$ cat src/rtl/cpu_trace_pkg.sv
// Shared types for the CPU trace buffer: FSM states, trigger modes and entry width.
package cpu_trace_pkg;

    typedef enum logic [1:0] {
        ST_IDLE  = 2'd0,
        ST_ARMED = 2'd1,
        ST_POST  = 2'd2,
        ST_DONE  = 2'd3
    } state_t;

    typedef enum logic [1:0] {
        TRIG_IMM  = 2'd0,
        TRIG_PC   = 2'd1,
        TRIG_ZERO = 2'd2,
        TRIG_NEG  = 2'd3
    } trig_mode_t;

    // One entry holds {pc, instr, alu, zero, neg}.
    function automatic int entry_w(input int data_w);
        return 3 * data_w + 2;
    endfunction

endpackage

$ cat src/rtl/cpu_trace_buffer_ram.sv
// Trace storage: synchronous write, asynchronous read; contents are never reset.
// Zero-latency read, no flow control of its own.
module trace_ram #(
    parameter int DEPTH = 16,
    parameter int WIDTH = 26,
    parameter int AW    = $clog2(DEPTH)
) (
    input  logic             clk,
    input  logic             we,
    input  logic [AW-1:0]    waddr,
    input  logic [WIDTH-1:0] wdata,
    input  logic [AW-1:0]    raddr,
    output logic [WIDTH-1:0] rdata
);

    logic [WIDTH-1:0] mem [DEPTH];

    always_ff @(posedge clk) begin
        if (we) begin
            mem[waddr] <= wdata;
        end
    end

    assign rdata = mem[raddr];

endmodule

$ cat src/rtl/cpu_trace_buffer.sv
// Circular CPU trace capture with trigger and post-trigger window; readout in DONE.
// Samples written same cycle; readout is combinational valid/ready, held stable under backpressure.
module cpu_trace_buffer
    import cpu_trace_pkg::*;
#(
    parameter int DATA_W    = 8,
    parameter int DEPTH     = 16,
    parameter int POST_TRIG = 8
) (
    input  logic                         clk,
    input  logic                         rst_n,
    input  logic                         arm,
    input  logic [1:0]                   trig_mode,
    input  logic [DATA_W-1:0]            trig_pc,
    input  logic                         sample_en,
    input  logic [DATA_W-1:0]            pc_in,
    input  logic [DATA_W-1:0]            instr_in,
    input  logic [DATA_W-1:0]            alu_in,
    input  logic                         zero_in,
    input  logic                         neg_in,
    output logic                         rd_valid,
    input  logic                         rd_ready,
    output logic [entry_w(DATA_W)-1:0]   rd_data,
    output logic [1:0]                   state_o,
    output logic [$clog2(DEPTH):0]       count
);

    localparam int             PW       = $clog2(DEPTH);
    localparam int             EW       = entry_w(DATA_W);
    localparam logic [PW:0]    FULL     = (PW+1)'(DEPTH);
    localparam logic [PW:0]    POST_LIM = (PW+1)'(POST_TRIG);
    localparam logic [PW:0]    CNT_ONE  = (PW+1)'(1);
    localparam logic [PW-1:0]  PTR_ONE  = PW'(1);

    state_t        state, state_nx;
    logic [PW-1:0] wr_ptr, wr_nx, rd_ptr, rd_nx;
    logic [PW:0]   cnt_nx, post_cnt, post_nx, cnt_sat;
    logic          we, trig_hit, xfer;
    logic [EW-1:0] wr_entry;

    assign wr_entry = {pc_in, instr_in, alu_in, zero_in, neg_in};
    assign cnt_sat  = (count == FULL) ? FULL : count + CNT_ONE;
    assign rd_valid = (state == ST_DONE) && (count != '0);
    assign xfer     = rd_valid && rd_ready;
    assign state_o  = state;

    always_comb begin
        trig_hit = 1'b0;
        case (trig_mode_t'(trig_mode))
            TRIG_IMM:  trig_hit = 1'b1;
            TRIG_PC:   trig_hit = (pc_in == trig_pc);
            TRIG_ZERO: trig_hit = zero_in;
            TRIG_NEG:  trig_hit = neg_in;
        endcase
    end

    always_comb begin
        state_nx = state;
        wr_nx    = wr_ptr;
        rd_nx    = rd_ptr;
        cnt_nx   = count;
        post_nx  = post_cnt;
        we       = 1'b0;
        case (state)
            ST_IDLE: begin
                if (arm) begin
                    state_nx = ST_ARMED;
                    wr_nx    = '0;
                    cnt_nx   = '0;
                end
            end
            ST_ARMED: begin
                if (sample_en) begin
                    we     = 1'b1;
                    wr_nx  = wr_ptr + PTR_ONE;
                    cnt_nx = cnt_sat;
                    if (trig_hit) begin
                        post_nx  = '0;
                        state_nx = (POST_TRIG == 0) ? ST_DONE : ST_POST;
                    end
                end
            end
            ST_POST: begin
                if (sample_en) begin
                    we      = 1'b1;
                    wr_nx   = wr_ptr + PTR_ONE;
                    cnt_nx  = cnt_sat;
                    post_nx = post_cnt + CNT_ONE;
                    if (post_nx == POST_LIM) begin
                        state_nx = ST_DONE;
                    end
                end
            end
            ST_DONE: begin
                // A re-arm wins over a same-cycle transfer.
                if (arm) begin
                    state_nx = ST_ARMED;
                    wr_nx    = '0;
                    cnt_nx   = '0;
                end else if (xfer) begin
                    rd_nx  = rd_ptr + PTR_ONE;
                    cnt_nx = count - CNT_ONE;
                    if (cnt_nx == '0) begin
                        state_nx = ST_IDLE;
                    end
                end
            end
        endcase
        // Oldest surviving entry sits count slots behind the write pointer; a full buffer gives wr_ptr.
        if (state != ST_DONE && state_nx == ST_DONE) begin
            rd_nx = wr_nx - cnt_nx[PW-1:0];
        end
    end

    always_ff @(posedge clk) begin
        if (!rst_n) begin
            state    <= ST_IDLE;
            wr_ptr   <= '0;
            rd_ptr   <= '0;
            count    <= '0;
            post_cnt <= '0;
        end else begin
            state    <= state_nx;
            wr_ptr   <= wr_nx;
            rd_ptr   <= rd_nx;
            count    <= cnt_nx;
            post_cnt <= post_nx;
        end
    end

    trace_ram #(
        .DEPTH (DEPTH),
        .WIDTH (EW)
    ) u_ram (
        .clk   (clk),
        .we    (we),
        .waddr (wr_ptr),
        .wdata (wr_entry),
        .raddr (rd_ptr),
        .rdata (rd_data)
    );

endmodule

$ cat config.mk
export PLATFORM = asap7
export DESIGN_NAME = cpu_trace_buffer
export DESIGN_NICKNAME = d
export VERILOG_FILES = /design/src/rtl/cpu_trace_pkg.sv /design/src/rtl/cpu_trace_buffer_ram.sv /design/src/rtl/cpu_trace_buffer.sv
export SDC_FILE = /design/constraint.sdc
export NUM_CORES = 1
export LEC_CHECK = 0
export ABC_AREA = 1
export BUFFER_PORTS_ARGS = -buffer_cell BUFx2_ASAP7_75t_R
export CORE_ASPECT_RATIO = 0.8
export CORE_MARGIN = 1
export CORE_UTILIZATION = 40
export CORNER = TC
export DETAILED_ROUTE_END_ITERATION = 7
export PLACE_DENSITY = 0.55
export SLEW_MARGIN = 20
export SYNTH_ARGS = -nofsm -noshare
export SYNTH_HDL_FRONTEND = slang
export SYNTH_HIERARCHICAL = 1
export SYNTH_MINIMUM_KEEP_SIZE = 0
export SYNTH_SLANG_ARGS = --single-unit
$ cat constraint.sdc
# times in ps, capacitances in fF
create_clock -name clk -period 990 [get_ports clk]
set_input_delay 148.5 -clock clk [delete_from_list [all_inputs] [get_ports clk]]
set_output_delay 148.5 -clock clk [all_outputs]
set_load 2 [all_outputs]
$ cat asap7_excerpts/config.mk
# Some lines of asap7/config.mk
# A value set with ?= is a default, which the design's own settings replace.
export DONT_USE_CELLS          = *x1p*_ASAP7* *xp*_ASAP7*
export DONT_USE_CELLS          += SDF* ICG*
export MIN_ROUTING_LAYER       ?= M2
export MIN_CLK_ROUTING_LAYER   ?= M4
export MAX_ROUTING_LAYER       ?= M7
$ cat asap7_excerpts/tech.lef
# Some lines of asap7/lef/asap7_tech_1x_201209.lef
LAYER M1
  TYPE ROUTING ;
  DIRECTION VERTICAL ;
  PITCH 0.036 ;
  WIDTH 0.018 ;
END M1
LAYER M2
  TYPE ROUTING ;
  DIRECTION HORIZONTAL ;
  WIDTH 0.018 ;
  PITCH 0.045 0.036 ;
END M2
LAYER M3
  TYPE ROUTING ;
  DIRECTION VERTICAL ;
  PITCH 0.036 ;
  WIDTH 0.018 ;
END M3
LAYER M4
  TYPE ROUTING ;
  DIRECTION HORIZONTAL ;
  PITCH 0.048 ;
  WIDTH 0.024 ;
END M4
LAYER M5
  TYPE ROUTING ;
  DIRECTION VERTICAL ;
  PITCH 0.048 ;
  WIDTH 0.024 ;
END M5
LAYER M6
  TYPE ROUTING ;
  DIRECTION HORIZONTAL ;
  PITCH 0.064 ;
  WIDTH 0.032 ;
END M6
LAYER M7
  TYPE ROUTING ;
  DIRECTION VERTICAL ;
  PITCH 0.064 ;
  WIDTH 0.032 ;
  TYPE ROUTING ;
  DIRECTION VERTICAL ;
END M7
# Some lines of asap7/lef/asap7sc7p5t_28_R_1x_220121a.lef
SITE asap7sc7p5t
  CLASS CORE ;
  SIZE 0.054 BY 0.270 ;
END asap7sc7p5t
$ cat asap7_excerpts/setRC.tcl
# Some lines of asap7/setRC.tcl
# kohm/um and fF/um, for estimates until the routed wires are extracted.
set_layer_rc -layer M2 -resistance 4.62311E-02 -capacitance 1.84542E-01
set_layer_rc -layer M3 -resistance 3.63251E-02 -capacitance 1.53955E-01
set_layer_rc -layer M4 -resistance 2.03083E-02 -capacitance 1.89434E-01
set_layer_rc -layer M5 -resistance 1.93005E-02 -capacitance 1.71593E-01
set_layer_rc -layer M6 -resistance 1.18619E-02 -capacitance 1.76146E-01
set_layer_rc -layer M7 -resistance 1.25311E-02 -capacitance 1.47030E-01
set_wire_rc -signal -resistance 3.23151E-02 -capacitance 1.73323E-01
set_wire_rc -clock -resistance 5.13971E-02 -capacitance 1.44549E-01
$ cat asap7_excerpts/cells.lib
/* Excerpt of the cell library that the flow read, with its values unchanged. It holds, for a
   selection of cell families, the type with the most instances after synthesis of run 1. It also
   covers part of the worst setup path after layout of run 1. Delay tables are given for some arcs
   of that path, cut to the rows and columns near its slews and loads. All files have the units and
   conditions of the first. Other cells, attributes and tables are omitted. */
/* asap7/lib/NLDM/asap7sc7p5t_AO_RVT_TT_nldm_211120.lib.gz */
library (asap7sc7p5t_AO_RVT_TT_nldm_211120) {
  delay_model : table_lookup;
  capacitive_load_unit (1,ff);
  leakage_power_unit : "1pW";
  time_unit : "1ps";
  voltage_unit : "1V";
  nom_temperature : 25;
  nom_voltage : 0.7;
  operating_conditions (PVT_0P7V_25C) {
    process : 1;
    temperature : 25;
    voltage : 0.7;
  }
  lu_table_template (delay_template_7x7_x1) {
    variable_1 : input_net_transition;
    variable_2 : total_output_net_capacitance;
  }
  cell (AOI21x1_ASAP7_75t_R) {
    area : 0.11664;
    leakage_power () {
      value : 126.959;
    }
    pin (Y) {
      direction : output;
      function : "(!A1 * !B) + (!A2 * !B)";
      timing () {
        related_pin : "A1";
        timing_sense : negative_unate;
        timing_type : combinational;
        cell_fall (delay_template_7x7_x1) {
          index_1 ("40, 80");
          index_2 ("0.72, 1.44");
          values ( \
            "15.9235, 19.3821", \
            "20.5863, 25.2465" \
          );
        }
      }
    }
    pin (A1) {
      direction : input;
      capacitance : 1.11252;
    }
    pin (A2) {
      direction : input;
      capacitance : 0.963289;
    }
    pin (B) {
      direction : input;
      capacitance : 1.13437;
    }
  }
}
/* asap7/lib/NLDM/asap7sc7p5t_INVBUF_RVT_TT_nldm_220122.lib.gz */
library (asap7sc7p5t_INVBUF_RVT_TT_nldm_211120) {
  lu_table_template (delay_template_7x7_x1) {
    variable_1 : input_net_transition;
    variable_2 : total_output_net_capacitance;
  }
  cell (BUFx24_ASAP7_75t_R) {
    area : 0.4374;
    pin (Y) {
      direction : output;
      function : "A";
      timing () {
        related_pin : "A";
        timing_sense : positive_unate;
        timing_type : combinational;
        cell_fall (delay_template_7x7_x1) {
          index_1 ("80, 160");
          index_2 ("46.08, 92.16, 184.32");
          values ( \
            "57.3235, 66.4244, 83.1014", \
            "73.9716, 83.4696, 100.399" \
          );
        }
      }
    }
    pin (A) {
      direction : input;
      capacitance : 2.35026;
    }
  }
  cell (BUFx2_ASAP7_75t_R) {
    area : 0.0729;
    leakage_power () {
      value : 136.426;
    }
    pin (Y) {
      direction : output;
      function : "A";
    }
    pin (A) {
      direction : input;
      capacitance : 0.534279;
    }
  }
  cell (INVx8_ASAP7_75t_R) {
    area : 0.1458;
    pin (Y) {
      direction : output;
      function : "!A";
      timing () {
        related_pin : "A";
        timing_sense : negative_unate;
        timing_type : combinational;
        cell_fall (delay_template_7x7_x1) {
          index_1 ("160, 320");
          index_2 ("23.04, 46.08, 92.16");
          values ( \
            "43.8776, 63.523, 92.5812", \
            "58.0677, 84.9283, 124.825" \
          );
        }
      }
    }
    pin (A) {
      direction : input;
      capacitance : 4.61057;
    }
  }
}
/* asap7/lib/NLDM/asap7sc7p5t_OA_RVT_TT_nldm_211120.lib.gz */
library (asap7sc7p5t_OA_RVT_TT_nldm_211120) {
  cell (OA21x2_ASAP7_75t_R) {
    area : 0.10206;
    leakage_power () {
      value : 177.822;
    }
    pin (Y) {
      direction : output;
      function : "(A1 * B) + (A2 * B)";
    }
    pin (A1) {
      direction : input;
      capacitance : 0.554684;
    }
    pin (A2) {
      direction : input;
      capacitance : 0.584891;
    }
    pin (B) {
      direction : input;
      capacitance : 0.572654;
    }
  }
}
/* asap7/lib/NLDM/asap7sc7p5t_SEQ_RVT_TT_nldm_220123.lib */
library (asap7sc7p5t_SEQ_RVT_TT_nldm_220123) {
  lu_table_template (delay_template_7x7) {
    variable_1 : input_net_transition;
    variable_2 : total_output_net_capacitance;
  }
  cell (DFFHQNx1_ASAP7_75t_R) {
    area : 0.2916;
    leakage_power () {
      value : 229.737;
    }
    pin (QN) {
      direction : output;
      function : "IQN";
      timing () {
        related_pin : "CLK";
        timing_sense : non_unate;
        timing_type : rising_edge;
        cell_fall (delay_template_7x7) {
          index_1 ("5, 10, 20, 40");
          index_2 ("2.88, 5.76, 11.52");
          values ( \
            "58.9449, 71.3712, 92.0028", \
            "60.6831, 73.1098, 93.7363", \
            "63.9543, 76.3841, 97.0178", \
            "69.5821, 82.014, 102.663" \
          );
        }
      }
    }
    pin (CLK) {
      direction : input;
      capacitance : 0.474736;
    }
    pin (D) {
      direction : input;
      capacitance : 0.558822;
    }
    ff (IQN,IQNN) {
      clocked_on : "CLK";
      next_state : "!D";
    }
  }
}
/* asap7/lib/NLDM/asap7sc7p5t_SIMPLE_RVT_TT_nldm_211120.lib.gz */
library (asap7sc7p5t_SIMPLE_RVT_TT_nldm_211120) {
  lu_table_template (delay_template_7x7_x1) {
    variable_1 : input_net_transition;
    variable_2 : total_output_net_capacitance;
  }
  cell (NAND2x1_ASAP7_75t_R) {
    area : 0.08748;
    leakage_power () {
      value : 91.2355;
    }
    pin (Y) {
      direction : output;
      function : "(!A) + (!B)";
      timing () {
        related_pin : "A";
        timing_sense : negative_unate;
        timing_type : combinational;
        cell_rise (delay_template_7x7_x1) {
          index_1 ("10, 20");
          index_2 ("0.72, 1.44, 2.88");
          values ( \
            "12.0925, 15.154, 20.9162", \
            "15.7507, 18.7545, 24.5881" \
          );
        }
        cell_fall (delay_template_7x7_x1) {
          index_1 ("10, 20, 40, 80");
          index_2 ("0.72, 1.44");
          values ( \
            "8.81233, 10.9406", \
            "10.6367, 13.1409", \
            "13.2224, 16.3091", \
            "16.2852, 20.5129" \
          );
        }
      }
      timing () {
        related_pin : "B";
        timing_sense : negative_unate;
        timing_type : combinational;
        cell_rise (delay_template_7x7_x1) {
          index_1 ("40, 80, 160, 320");
          index_2 ("0.72, 1.44, 2.88");
          values ( \
            "17.7759, 22.5123, 29.8862", \
            "24.1527, 30.6965, 40.686", \
            "33.4962, 42.2914, 56.0224", \
            "47.5216, 58.9688, 78.0247" \
          );
        }
      }
    }
    pin (A) {
      direction : input;
      capacitance : 0.990183;
    }
    pin (B) {
      direction : input;
      capacitance : 0.990331;
    }
  }
}
### The excerpt's cells in the synthesized netlist of run 1

Instances and area:

| cell | count | area (um^2) |
|---|---|---|
| NAND2x1 | 590 | 51.613 |
| DFFHQNx1 | 436 | 127.138 |
| OA21x2 | 393 | 40.110 |
| AOI21x1 | 308 | 35.925 |
| BUFx2 | 84 | 6.124 |
| types not in the excerpt (35) | 640 | 63.190 |
| total | 2451 | 324.099 |

### Cell delays on the worst setup path of the routed design of run 1

Loads are pin plus wire capacitance. Wire resistance can move a delay away from a plain table lookup.

| start of the path | value |
|---|---|
| path type | flip-flop to output port |
| clock arrival at the launching flip-flop | 95.3 ps |

Arcs:

| cell | pins | edge in and out | input wire delay (ps) | slew at the input (ps) | fanout | load (fF) | arc delay (ps) |
|---|---|---|---|---|---|---|---|
| DFFHQNx1 | CLK to QN | rise to fall | 0.0 | 18.2 | 2 | 3.40 | 65.5 |
| INVx4 | A to Y | fall to rise | 0.2 | 39.1 | 55 | 67.74 | 66.1 |
| INVx8 | A to Y | rise to fall | 27.7 | 189.9 | 41 | 46.56 | 56.8 |
| BUFx24 | A to Y | fall to fall | 2.9 | 95.5 | 47 | 53.61 | 54.9 |
| BUFx6f | A to Y | fall to fall | 1.1 | 32.7 | 94 | 102.20 | 60.8 |
| NAND2x1 | B to Y | fall to rise | 40.8 | 184.5 | 1 | 1.24 | 42.3 |
| AOI21x1 | A1 to Y | rise to fall | 0.1 | 46.3 | 1 | 1.11 | 18.6 |
| NAND2x1 | B to Y | fall to rise | 0.1 | 40.2 | 1 | 1.11 | 20.3 |
| NAND2x1 | A to Y | rise to fall | 0.1 | 22.7 | 1 | 1.24 | 12.8 |
| NAND2x1 | A to Y | fall to rise | 0.2 | 19.0 | 1 | 1.33 | 17.9 |
| BUFx2 | A to Y | rise to rise | 0.2 | 19.9 | 1 | 2.30 | 24.1 |

| at the end point | value |
|---|---|
| arrival time | 609.1 ps |
| data required time | 841.5 ps |
| setup slack | 232.4 ps |

==> impl_metrics.json, run 1 <==
{
  "run_status": "complete, no violations",
  "gr-usage-all-layers_pct": 9.22,
  "m4_wirelength_um": 408,
  "routed_wire_length_per_instance_um": 2.74,
  "drtIter0Drc": 309,
  "via_count_of_the_first_global_routing_pass": 18500,
  "ys_seq_area_share_pct": 39.2,
  "critPathRequiredTime_ps": 842,
  "power.internal_uw": 883,
  "seqCellArea_um2": 127,
  "placeableCoreArea_um2": 797,
  "insertion_delay_ps": 97,
  "cts_resized": 0,
  "crit_path_cell_chain": "INVx4, INVx8, BUFx24, BUFx6f, NAND2x1, AOI21x1, NAND2x1, NAND2x1, NAND2x1, BUFx2",
  "global_route_wire_length_before_repair_um": 10900,
  "gp_routability_congestion": 0.537,
  "finalNetCount": 2429,
  "ctsRootBufferMaster": "BUFx8_ASAP7_75t_R",
  "area_delta_synth_final_pct": 3.05,
  "cts.clk_slew.worst_paths_ps": 18,
  "die_width_um": 33.8,
  "cp_slowest_stage_delay_ps": 66,
  "drc_violations_left": 0,
  "max_freq_mhz": 1320,
  "timing.reg2reg.setup_slack_ps": 414,
  "mean_syn_cell_area_um2": 0.132,
  "finClkSkew_ps": 11.1,
  "layout-drive-gt1-share_pct": 27.7,
  "cpLargestDelayFamily": "buffers and inverters",
  "multi_input_combinational_cell_area_um2": 174,
  "die_outline_area_um2": 929,
  "port-buffer-count": 74,
  "tritoncts": "built",
  "drv_cap": 0,
  "antenna_left": 0,
  "die_height_um": 27.5,
  "asyncSetResetFlopFracSynth_pct": 0,
  "fill_cells": 3810,
  "cts_max_level": 1,
  "routed_wl_um": 7230,
  "fin_crit_ps": 758,
  "report.final.setup_viol": 0,
  "maxSlewViolCount": 0,
  "mostFrequentLayoutCell": "NAND2x1_ASAP7_75t_R",
  "switching_power_uw": 300,
  "part_of_the_power_in_the_clock_network_pct": 34.6,
  "critical_path.startpoint_type": "flop",
  "finalHoldViolCount": 0,
  "post-cts-setup-buffers": 0,
  "max-vdd-ir-drop_mv": 1.37,
  "class_of_the_tightest_hold_or_removal_check": "reg -> reg",
  "drt_pass1_iterations": 4,
  "worstPathArrival_ps": 609,
  "grt_start_max_net_pins": 133,
  "number_of_rows_created_at_floorplan": 93,
  "critical_path.most_common_cell": "NAND2x1_ASAP7_75t_R",
  "cellLeakagePower_nw": 347,
  "wirelength_m2_um": 3310,
  "initial_core_util_pct": 40.6,
  "fraction_of_power_spent_switching_nets_pct": 25.4,
  "ctsHoldBuffers": 0,
  "average_vias_per_placed_instance": 7.80,
  "ys.warnings.count": 33,
  "setup-tns-final_ps": 0,
  "power.density_mw_per_mm2": 3540,
  "leading_cell_types_in_the_layout_fill_and_taps_excluded": "NAND2x1_ASAP7_75t_R (590), DFFHQNx1_ASAP7_75t_R (436), OA21x2_ASAP7_75t_R (393), AOI21x1_ASAP7_75t_R (308), OAI21x1_ASAP7_75t_R (114)",
  "power.share.combinational_pct": 14.5,
  "grt_setup_unrepaired": "no",
  "diodes": 0,
  "critPathMaxFanout": 94,
  "end_kind": "output pin",
  "timing.final.crit_share_pct": 76.5,
  "vias": 20600,
  "netlist_area_um2": 324,
  "ios": 75,
  "cts.sinks": 436,
  "fraction_of_power_consumed_by_sequential_logic_pct": 50.9,
  "worst_slew_margin_rel_pct": 16.2,
  "postSynth.topFlopCell": "DFFHQNx1_ASAP7_75t_R",
  "postLayoutCoreUtil_pct": 41.9,
  "netlist_instances": 2451,
  "m3_wirelength_um": 3360,
  "detailedPlacementHpwl_um": 4200,
  "max_slew.worst_pin.slew_ps": 268,
  "critPathSlowestCell": "INVx4_ASAP7_75t_R",
  "synth_cell_types": 40,
  "numCtsBuffers": 24,
  "bufs_on_longest_clock_path": 3,
  "residual_overflow_from_global_routing": 0,
  "cp_num_buf_inv": 5,
  "criticalPathCategory": "reg -> out",
  "syn_nets": 2493,
  "postSynthRegisterBits": 436
}
[cell usage after synthesis (2+ instances only)]
| library cell | n | area, um2 |
|---|---|---|
| NAND2x1_ASAP7_75t_R | 590 | 51.6 |
| DFFHQNx1_ASAP7_75t_R | 436 | 127 |
| OA21x2_ASAP7_75t_R | 393 | 40.1 |
| AOI21x1_ASAP7_75t_R | 308 | 35.9 |
| OAI21x1_ASAP7_75t_R | 114 | 13.3 |
| AO21x1_ASAP7_75t_R | 94 | 8.22 |
| BUFx2_ASAP7_75t_R | 84 | 6.12 |
| NOR2x1_ASAP7_75t_R | 82 | 7.17 |
| INVx1_ASAP7_75t_R | 71 | 3.11 |
| AND2x2_ASAP7_75t_R | 57 | 4.99 |
| BUFx3_ASAP7_75t_R | 57 | 4.99 |
| AND3x1_ASAP7_75t_R | 27 | 2.36 |
| BUFx6f_ASAP7_75t_R | 23 | 3.35 |
| BUFx4f_ASAP7_75t_R | 20 | 2.33 |
| NAND2x2_ASAP7_75t_R | 20 | 2.92 |
| XNOR2x2_ASAP7_75t_R | 10 | 1.60 |
| BUFx5_ASAP7_75t_R | 7 | 0.816 |
| INVx2_ASAP7_75t_R | 6 | 0.350 |
| BUFx12f_ASAP7_75t_R | 5 | 1.31 |
| XOR2x2_ASAP7_75t_R | 5 | 0.802 |
| INVx3_ASAP7_75t_R | 4 | 0.292 |
| NOR2x2_ASAP7_75t_R | 4 | 0.583 |
| OA211x2_ASAP7_75t_R | 4 | 0.467 |
| AND2x4_ASAP7_75t_R | 3 | 0.437 |
| AND3x4_ASAP7_75t_R | 3 | 0.612 |
| AND5x1_ASAP7_75t_R | 3 | 0.350 |
| AOI211x1_ASAP7_75t_R | 3 | 0.525 |
| OR3x1_ASAP7_75t_R | 3 | 0.262 |
| AND4x1_ASAP7_75t_R | 2 | 0.204 |
| OAI22x1_ASAP7_75t_R | 2 | 0.292 |
| OR4x1_ASAP7_75t_R | 2 | 0.204 |
[per-layer routing]
layer,global-route usage (%),part of all wire (%),vias to the layer above
M1,-,-,7945
M2,24.2,46,11700
M3,18.1,46,796
M4,1.38,5.6,86
M5,1.22,2.0,0
M6,0,0,0
M7,0,0,-
[state kept, by name (all words and copies together) (netlist names)]
signal / cells
count: 5
post_cnt: 5
rd_ptr: 4
state_o: 2
u_ram/mem: 416
wr_ptr: 4
[metrics by stage]
stage	hold WS, ps	power, mW	cells	setup slack [ps]	instance area, um2
after floorplan	63.4	0.758	2451	588	324
after global placement	64.9	0.793	2582	318	320
after detailed placement	64.7	0.794	2584	318	320
after CTS	65.1	1.19	2627	210	331
after global routing	66.8	1.21	2637	207	334
final	64.9	1.18	2637	232	334
[worst paths after layout]
path	to	depth (start not counted)	start
worst max register to register	u_ram/mem[13][8]	9	state_o[1]
worst min register to register	u_ram/mem[10][23]	2	u_ram/mem[10][23]
worst min-delay path	u_ram/mem[10][23]	2	u_ram/mem[10][23]
worst max-delay path	rd_data[5]	10	rd_ptr[0]
[power by group through the flow]
stage	sequential [mW]	clock, mW	combinational [mW]
after floorplan	0.619	0	0.138
after global placement	0.621	0	0.171
after detailed placement	0.622	0	0.172
after CTS	0.604	0.414	0.173
after global routing	0.603	0.429	0.181
final	0.603	0.409	0.171
[final cells by class]
| cell class | instances | share of cell area, % |
|---|---|---|
| clock buffers | 38 | 3.08 |
| clock inverters | 5 | 0.118 |
| inverters | 82 | 1.21 |
| multi-input cells | 1736 | 52.1 |
| flip-flops and latches | 436 | 38.1 |
| well taps | 233 | 2.03 |
| repair buffers | 107 | 3.36 |
[cell families after synthesis]
group	count (synthesis)	share of synthesized area (%)
xor+xnor	15	0.742
flops	436	39.2
compound gates	921	30.6
fa+ha+maj	1	0.0630
simple gates	799	22.3
buf+inv	279	7.05
[tightest hold or removal path, stage by stage, from the launching register on]
cell,delay [ps]
DFFHQNx1_ASAP7_75t_R,53
NAND2x1_ASAP7_75t_R,10
OA21x2_ASAP7_75t_R,16
Note: power is estimated with default switching activity, not from simulation.
==> run 2: changes to the inputs <==
--- a/config.mk
+++ b/config.mk
@@ -12,7 +12,7 @@
 export CORE_UTILIZATION = 40
 export CORNER = TC
 export DETAILED_ROUTE_END_ITERATION = 7
-export PLACE_DENSITY = 0.55
+export PLACE_DENSITY = 0.57
 export SLEW_MARGIN = 20
 export SYNTH_ARGS = -nofsm -noshare
 export SYNTH_HDL_FRONTEND = slang
==> constraint.sdc (replaced) <==
# times in ps, capacitances in fF
create_clock -name clk -period 670 [get_ports clk]
set_input_delay 100.5 -clock clk [delete_from_list [all_inputs] [get_ports clk]]
set_output_delay 100.5 -clock clk [all_outputs]
set_load 2 [all_outputs]
==> impl_metrics.json, run 2 (synthesis gave the netlist of run 1 again) <==
{
  "crit-reg2reg-launch": "state_o[1]",
  "drc_violations_left": 0,
  "final_cell_count_no_fill": 2642,
  "setup-tns-final_ps": 0,
  "max_freq_mhz": 1650,
  "cellLeakagePower_nw": 344,
  "dp.cells": 2594,
  "global_route_wire_length_before_repair_um": 10800,
  "final_design_area_no_fill_um2": 333,
  "largestRegisters": "u_ram/mem: 416 flops, count: 5 flops, post_cnt: 5 flops",
  "criticalPathCategory": "reg -> out",
  "critPathSlowestCell": "INVx3_ASAP7_75t_R",
  "grt_setup_unrepaired": "no",
  "bufs_on_longest_clock_path": 3,
  "layout-drive-gt1-share_pct": 27.9,
  "report.final.setup_viol": 0,
  "number_of_rows_created_at_floorplan": 93,
  "dp_slack_ps": 127,
  "die_width_um": 33.8,
  "vias": 20800,
  "critPathRequiredTime_ps": 570,
  "r2r.worst_path.cells": 8,
  "power.density_mw_per_mm2": 5220,
  "setup_slack_ps": 64.4,
  "gr-usage-all-layers_pct": 9.11,
  "hold_path_endpoint": "post_cnt[2]",
  "maxSlewViolCount": 0,
  "count_of_cells_along_the_worst_hold_path": 2,
  "crit_path_cell_chain": "INVx3, INVx3, BUFx3, AOI21x1, AOI21x1, NAND2x1, NAND2x1, BUFx2",
  "timing.reg2reg.setup_slack_ps": 146,
  "max_slew.worst_pin.slew_ps": 253,
  "drt_pass1_iterations": 4,
  "max-vdd-ir-drop_mv": 2.23,
  "initial_core_util_pct": 40.6,
  "run_status": "complete, no violations",
  "cts.clk_slew.worst_paths_ps": 18,
  "die_height_um": 27.5,
  "average_vias_per_placed_instance": 7.87,
  "ios": 75,
  "hold_path_startpoint": "rst_n",
  "top_register": "u_ram/mem",
  "numCtsBuffers": 24,
  "critPathMaxFanout": 24,
  "ctsRootBufferMaster": "BUFx8_ASAP7_75t_R",
  "seqCellArea_um2": 127,
  "critical_path.reg2reg.endpoint": "u_ram/mem[5][7]",
  "grt_start_max_net_pins": 113,
  "gp_routability_congestion": 0.542,
  "fraction_of_power_spent_switching_nets_pct": 25.3,
  "largest_reg_flops": 416,
  "class_of_the_tightest_hold_or_removal_check": "in -> reg",
  "cp_slowest_stage_delay_ps": 69,
  "end_kind": "output pin",
  "power.share.combinational_pct": 14.4,
  "routed_wl_um": 7200,
  "worstPathArrival_ps": 505,
  "finalHoldViolCount": 0,
  "finClkSkew_ps": 9.84,
  "detailedPlacementHpwl_um": 4280,
  "die_outline_area_um2": 929,
  "timing.final.crit_share_pct": 90.4,
  "power.internal_mw": 1.30,
  "post-cts-setup-buffers": 0,
  "fraction_of_power_consumed_by_sequential_logic_pct": 51.3,
  "insertion_delay_ps": 96,
  "residual_overflow_from_global_routing": 0,
  "drv_cap": 0,
  "ctsHoldBuffers": 0,
  "antenna_left": 0,
  "cts.sinks": 436,
  "tritoncts": "built",
  "fill_cells": 3771,
  "part_of_the_power_in_the_clock_network_pct": 34.3,
  "port-buffer-count": 74,
  "diodes": 0,
  "routed_wire_length_per_instance_um": 2.73,
  "postLayoutCoreUtil_pct": 41.8,
  "mostFrequentLayoutCell": "NAND2x1_ASAP7_75t_R",
  "cts_resized": 0,
  "place_area_um2": 321,
  "via_count_of_the_first_global_routing_pass": 18600,
  "cts_max_level": 1,
  "area_delta_synth_final_pct": 2.83,
  "drtIter0Drc": 283,
  "switching_power_uw": 441,
  "leading_cell_types_in_the_layout_fill_and_taps_excluded": "NAND2x1_ASAP7_75t_R (590), DFFHQNx1_ASAP7_75t_R (436), OA21x2_ASAP7_75t_R (393), AOI21x1_ASAP7_75t_R (308), OAI21x1_ASAP7_75t_R (114)",
  "critical_path.startpoint_type": "flop",
  "finalNetCount": 2433,
  "worst_slew_margin_rel_pct": 21.0,
  "placeableCoreArea_um2": 797,
  "multi_input_combinational_cell_area_um2": 174,
  "fin_crit_ps": 606
}
[run 2: cell types whose count changed in the layout (fill, tap and decap cells not counted), sizes merged]
cell     change
BUF          +7
INV          -3
CKINVDC      +1
[run 2: how the worst max path moves through the flow]
stage | start | endpoint | cells after the start
floorplan | sample_en | rd_ptr[2] | 12
global placement | sample_en | u_ram/mem[5][8] | 8
detailed placement | sample_en | u_ram/mem[5][6] | 8
global route | rd_ptr[2] | rd_data[25] | 8
finish | rd_ptr[2] | rd_data[11] | 8
CTS | rd_ptr[0] | rd_data[12] | 9
[run 2: worst max-delay path: cells and delay by family, from the launching register on]
kind | cells | cell delay (ps)
buf+inv | 4 | 212
simple gates | 2 | 41
compound gates | 2 | 36
flops | 1 | 66
[run 2: routing by layer]
| metal | GRT usage, % | vias to the layer above | routed length [um] |
|---|---|---|---|
| M6 | 0 | 0 | 0 |
| M5 | 1.22 | 0 | 148 |
| M4 | 1.09 | 111 | 366 |
| M7 | 0 | - | 0 |
| M1 | - | 7954 | - |
| M3 | 18.0 | 795 | 3380 |
| M2 | 24.0 | 11900 | 3310 |
[run 2: cell type report]
cell class	count	share of cell area [%]
Tap cell	233	2.04
Sequential cell	436	38.1
Inverter	82	1.21
Clock buffer	41	3.08
Timing Repair Buffer	111	3.15
Multi-Input combinational cell	1736	52.2
Clock inverter	3	0.140
[run 2: power by group through the flow]
stage	registers [mW]	logic [mW]	clock network, mW
2_1_floorplan	0.915	0.205	0
3_3_place_gp	0.918	0.250	0
3_5_place_dp	0.918	0.252	0
4_1_cts	0.892	0.253	0.602
5_1_grt	0.892	0.265	0.625
6_report	0.891	0.250	0.597
[run 2: metrics by stage]
step	total power, mW	hold slack, ps
2_1_floorplan	1.12	63.4
3_3_place_gp	1.17	64.8
3_5_place_dp	1.17	64.7
4_1_cts	1.75	37.5
5_1_grt	1.78	39.4
6_report	1.74	42.3
==> run 3: changes to the inputs <==
--- a/config.mk
+++ b/config.mk
@@ -5,7 +5,7 @@
 export SDC_FILE = /design/constraint.sdc
 export NUM_CORES = 1
 export LEC_CHECK = 0
-export ABC_AREA = 1
+export ABC_AREA = 0
 export BUFFER_PORTS_ARGS = -buffer_cell BUFx2_ASAP7_75t_R
 export CORE_ASPECT_RATIO = 0.8
 export CORE_MARGIN = 1
==> impl_metrics.json, run 3 <==
{
  "port-buffer-count": 74,
  "wirelength_m2_um": 2880,
  "asyncSetResetFlopFracSynth_pct": 0,
  "criticalPathCategory": "reg -> out",
  "end_kind": "output pin",
  "number_of_rows_created_at_floorplan": 90,
  "cts_resized": 0,
  "routed_wire_length_per_instance_um": 2.52,
  "ctsHoldBuffers": 0,
  "finalHoldViolCount": 0,
  "critPathMaxFanout": 64,
  "diodes": 0,
  "maxSlewViolCount": 0,
  "residual_overflow_from_global_routing": 0,
  "worstPathArrival_ps": 490,
  "cellLeakagePower_nw": 298,
  "syn_nets": 2421,
  "cts_max_level": 1,
  "die_outline_area_um2": 871,
  "leading_cell_types_in_the_layout_fill_and_taps_excluded": "DFFHQNx1_ASAP7_75t_R (436), NAND2x1_ASAP7_75t_R (355), AO21x1_ASAP7_75t_R (300), NOR2x1_ASAP7_75t_R (297), INVx1_ASAP7_75t_R (235)",
  "largestRegisters": "u_ram/mem: 416 flops, count: 5 flops, post_cnt: 5 flops",
  "postLayoutCoreUtil_pct": 41.5,
  "yosys.area.top_type": "DFFHQNx1_ASAP7_75t_R",
  "fin_crit_ps": 591,
  "vias": 19500,
  "average_vias_per_placed_instance": 7.67,
  "critical_path.reg2reg.endpoint": "u_ram/mem[11][11]",
  "detailedPlacementHpwl_um": 3670,
  "max_slew.worst_pin.slew_ps": 227,
  "insertion_delay_ps": 97,
  "cts.sinks": 436,
  "cp_slowest_stage_delay_ps": 82,
  "bufs_on_longest_clock_path": 3,
  "drv_cap": 0,
  "post-cts-setup-buffers": 0,
  "layout-drive-gt1-share_pct": 27.6,
  "ctsRootBufferMaster": "BUFx8_ASAP7_75t_R",
  "most_area_consuming_cells_after_synthesis": "DFFHQNx1_ASAP7_75t_R (42%), NAND2x1_ASAP7_75t_R (10%), AO21x1_ASAP7_75t_R (8.7%)",
  "report.final.setup_viol": 0,
  "timing.final.crit_share_pct": 88.2,
  "holdWs_ps": 46.3,
  "netlist_area_um2": 302,
  "antenna_left": 0,
  "run_status": "complete, no violations",
  "mostFrequentLayoutCell": "DFFHQNx1_ASAP7_75t_R",
  "gp_routability_congestion": 0.538,
  "finClkSkew_ps": 11.0,
  "area_delta_synth_final_pct": 2.21,
  "synth.most_common_cell": "DFFHQNx1_ASAP7_75t_R",
  "critical_path.startpoint_type": "flop",
  "top_register": "u_ram/mem",
  "tritoncts": "built",
  "grt_setup_unrepaired": "no",
  "max_freq_mhz": 1690,
  "setup-tns-final_ps": 0,
  "initial_core_util_pct": 40.6,
  "via_count_of_the_first_global_routing_pass": 17300,
  "r2r.worst_path.cells": 8,
  "post_synth_most_frequent_cells": "DFFHQNx1_ASAP7_75t_R (436), NAND2x1_ASAP7_75t_R (355), AO21x1_ASAP7_75t_R (300), NOR2x1_ASAP7_75t_R (297), INVx1_ASAP7_75t_R (237)",
  "worst_slew_margin_rel_pct": 29.0,
  "routed_wl_um": 6420,
  "class_of_the_tightest_hold_or_removal_check": "in -> reg",
  "m4_wirelength_um": 404,
  "netlist_instances": 2379,
  "power.density_mw_per_mm2": 5510,
  "critPathSlowestCell": "BUFx3_ASAP7_75t_R",
  "drt_pass1_iterations": 5,
  "die_width_um": 32.7,
  "mean_syn_cell_area_um2": 0.127,
  "gr-usage-all-layers_pct": 8.66,
  "cp-startpoint": "rd_ptr[0]",
  "cts.clk_slew.worst_paths_ps": 19,
  "ys_seq_area_share_pct": 42.0,
  "crit_path_cell_chain": "INVx2, BUFx3, OA211x2, OA33x2, AND2x2, BUFx2",
  "placeableCoreArea_um2": 745,
  "postSynthRegisterBits": 436,
  "postSynth.topFlopCell": "DFFHQNx1_ASAP7_75t_R",
  "max-vdd-ir-drop_mv": 2.35,
  "grt_start_max_net_pins": 105,
  "global_route_wire_length_before_repair_um": 9680,
  "crit-reg2reg-launch": "state_o[0]",
  "m3_wirelength_um": 2990,
  "critPathRequiredTime_ps": 570,
  "ys.warnings.count": 33,
  "die_height_um": 26.6,
  "drtIter0Drc": 492,
  "synthDominantCellAreaShare_pct": 42.0,
  "finalNetCount": 2343,
  "timing.reg2reg.setup_slack_ps": 160,
  "synth_cell_types": 40,
  "numCtsBuffers": 24,
  "drc_violations_left": 0,
  "ios": 75,
  "crit_end": "rd_data[21]",
  "largest_reg_flops": 416
}
run 3: per-stage QoR:
stage / cell area, um2 / instances / power [mW] / setup slack (ps)
finish: 309 / 2544 / 1.70 / 79.0
global route: 309 / 2544 / 1.75 / 55.7
CTS: 309 / 2544 / 1.71 / 73.4
detailed placement: 299 / 2501 / 1.16 / 178
global placement: 299 / 2501 / 1.16 / 182
floorplan: 302 / 2379 / 1.11 / 280
run 3: worst min-delay path by stage:
stage | startpoint | end | slack, ps | depth (start not counted)
floorplan | post_cnt[2] | post_cnt[2] | 64 | 2
global placement | u_ram/mem[12][16] | u_ram/mem[12][16] | 65 | 2
detailed placement | u_ram/mem[12][18] | u_ram/mem[12][18] | 65 | 2
CTS | rst_n | post_cnt[2] | 44 | 2
global route | rst_n | post_cnt[2] | 43 | 2
finish | rst_n | post_cnt[2] | 46 | 2
run 3: critical path, delay by kind of cell, from the launching register on:
kind | cells | cell delay (ps)
buffers and inverters | 3 | 156
AO/OA/AOI/OAI | 2 | 117
flip-flops | 1 | 68
AND/OR/NAND/NOR | 1 | 25
run 3: area by class of cell:
cell class / instances / area, um2
clock buffer: 36 / 9.32
clock inverter: 7 / 0.583
fill: 3563 / 436
inverter: 242 / 10.7
multi-input combinational: 1492 / 146
sequential: 436 / 127
tap: 226 / 6.59
timing repair buffer: 105 / 8.92
run 3: kinds of logic after synthesis:
family	synth area share, %
simple gates	22.4
compound gates	24.7
buf+inv	9.74
flops	42.0
xor+xnor	0.964
fa+ha+maj	0.154
run 3: where the power goes:
group          switching (mW)  internal (mW)
sequential             0.0371          0.858
clock                   0.272          0.294
combinational           0.104          0.136
run 3: layer usage:
metal / up-vias / share of wire, % / global-route usage [%]
M1: 7728 / - / -
M2: 10900 / 45 / 22.1
M3: 836 / 47 / 17.2
M4: 97 / 6.3 / 1.38
M5: 0 / 2.4 / 1.33
M6: 0 / 0 / 0
M7: - / 0 / 0
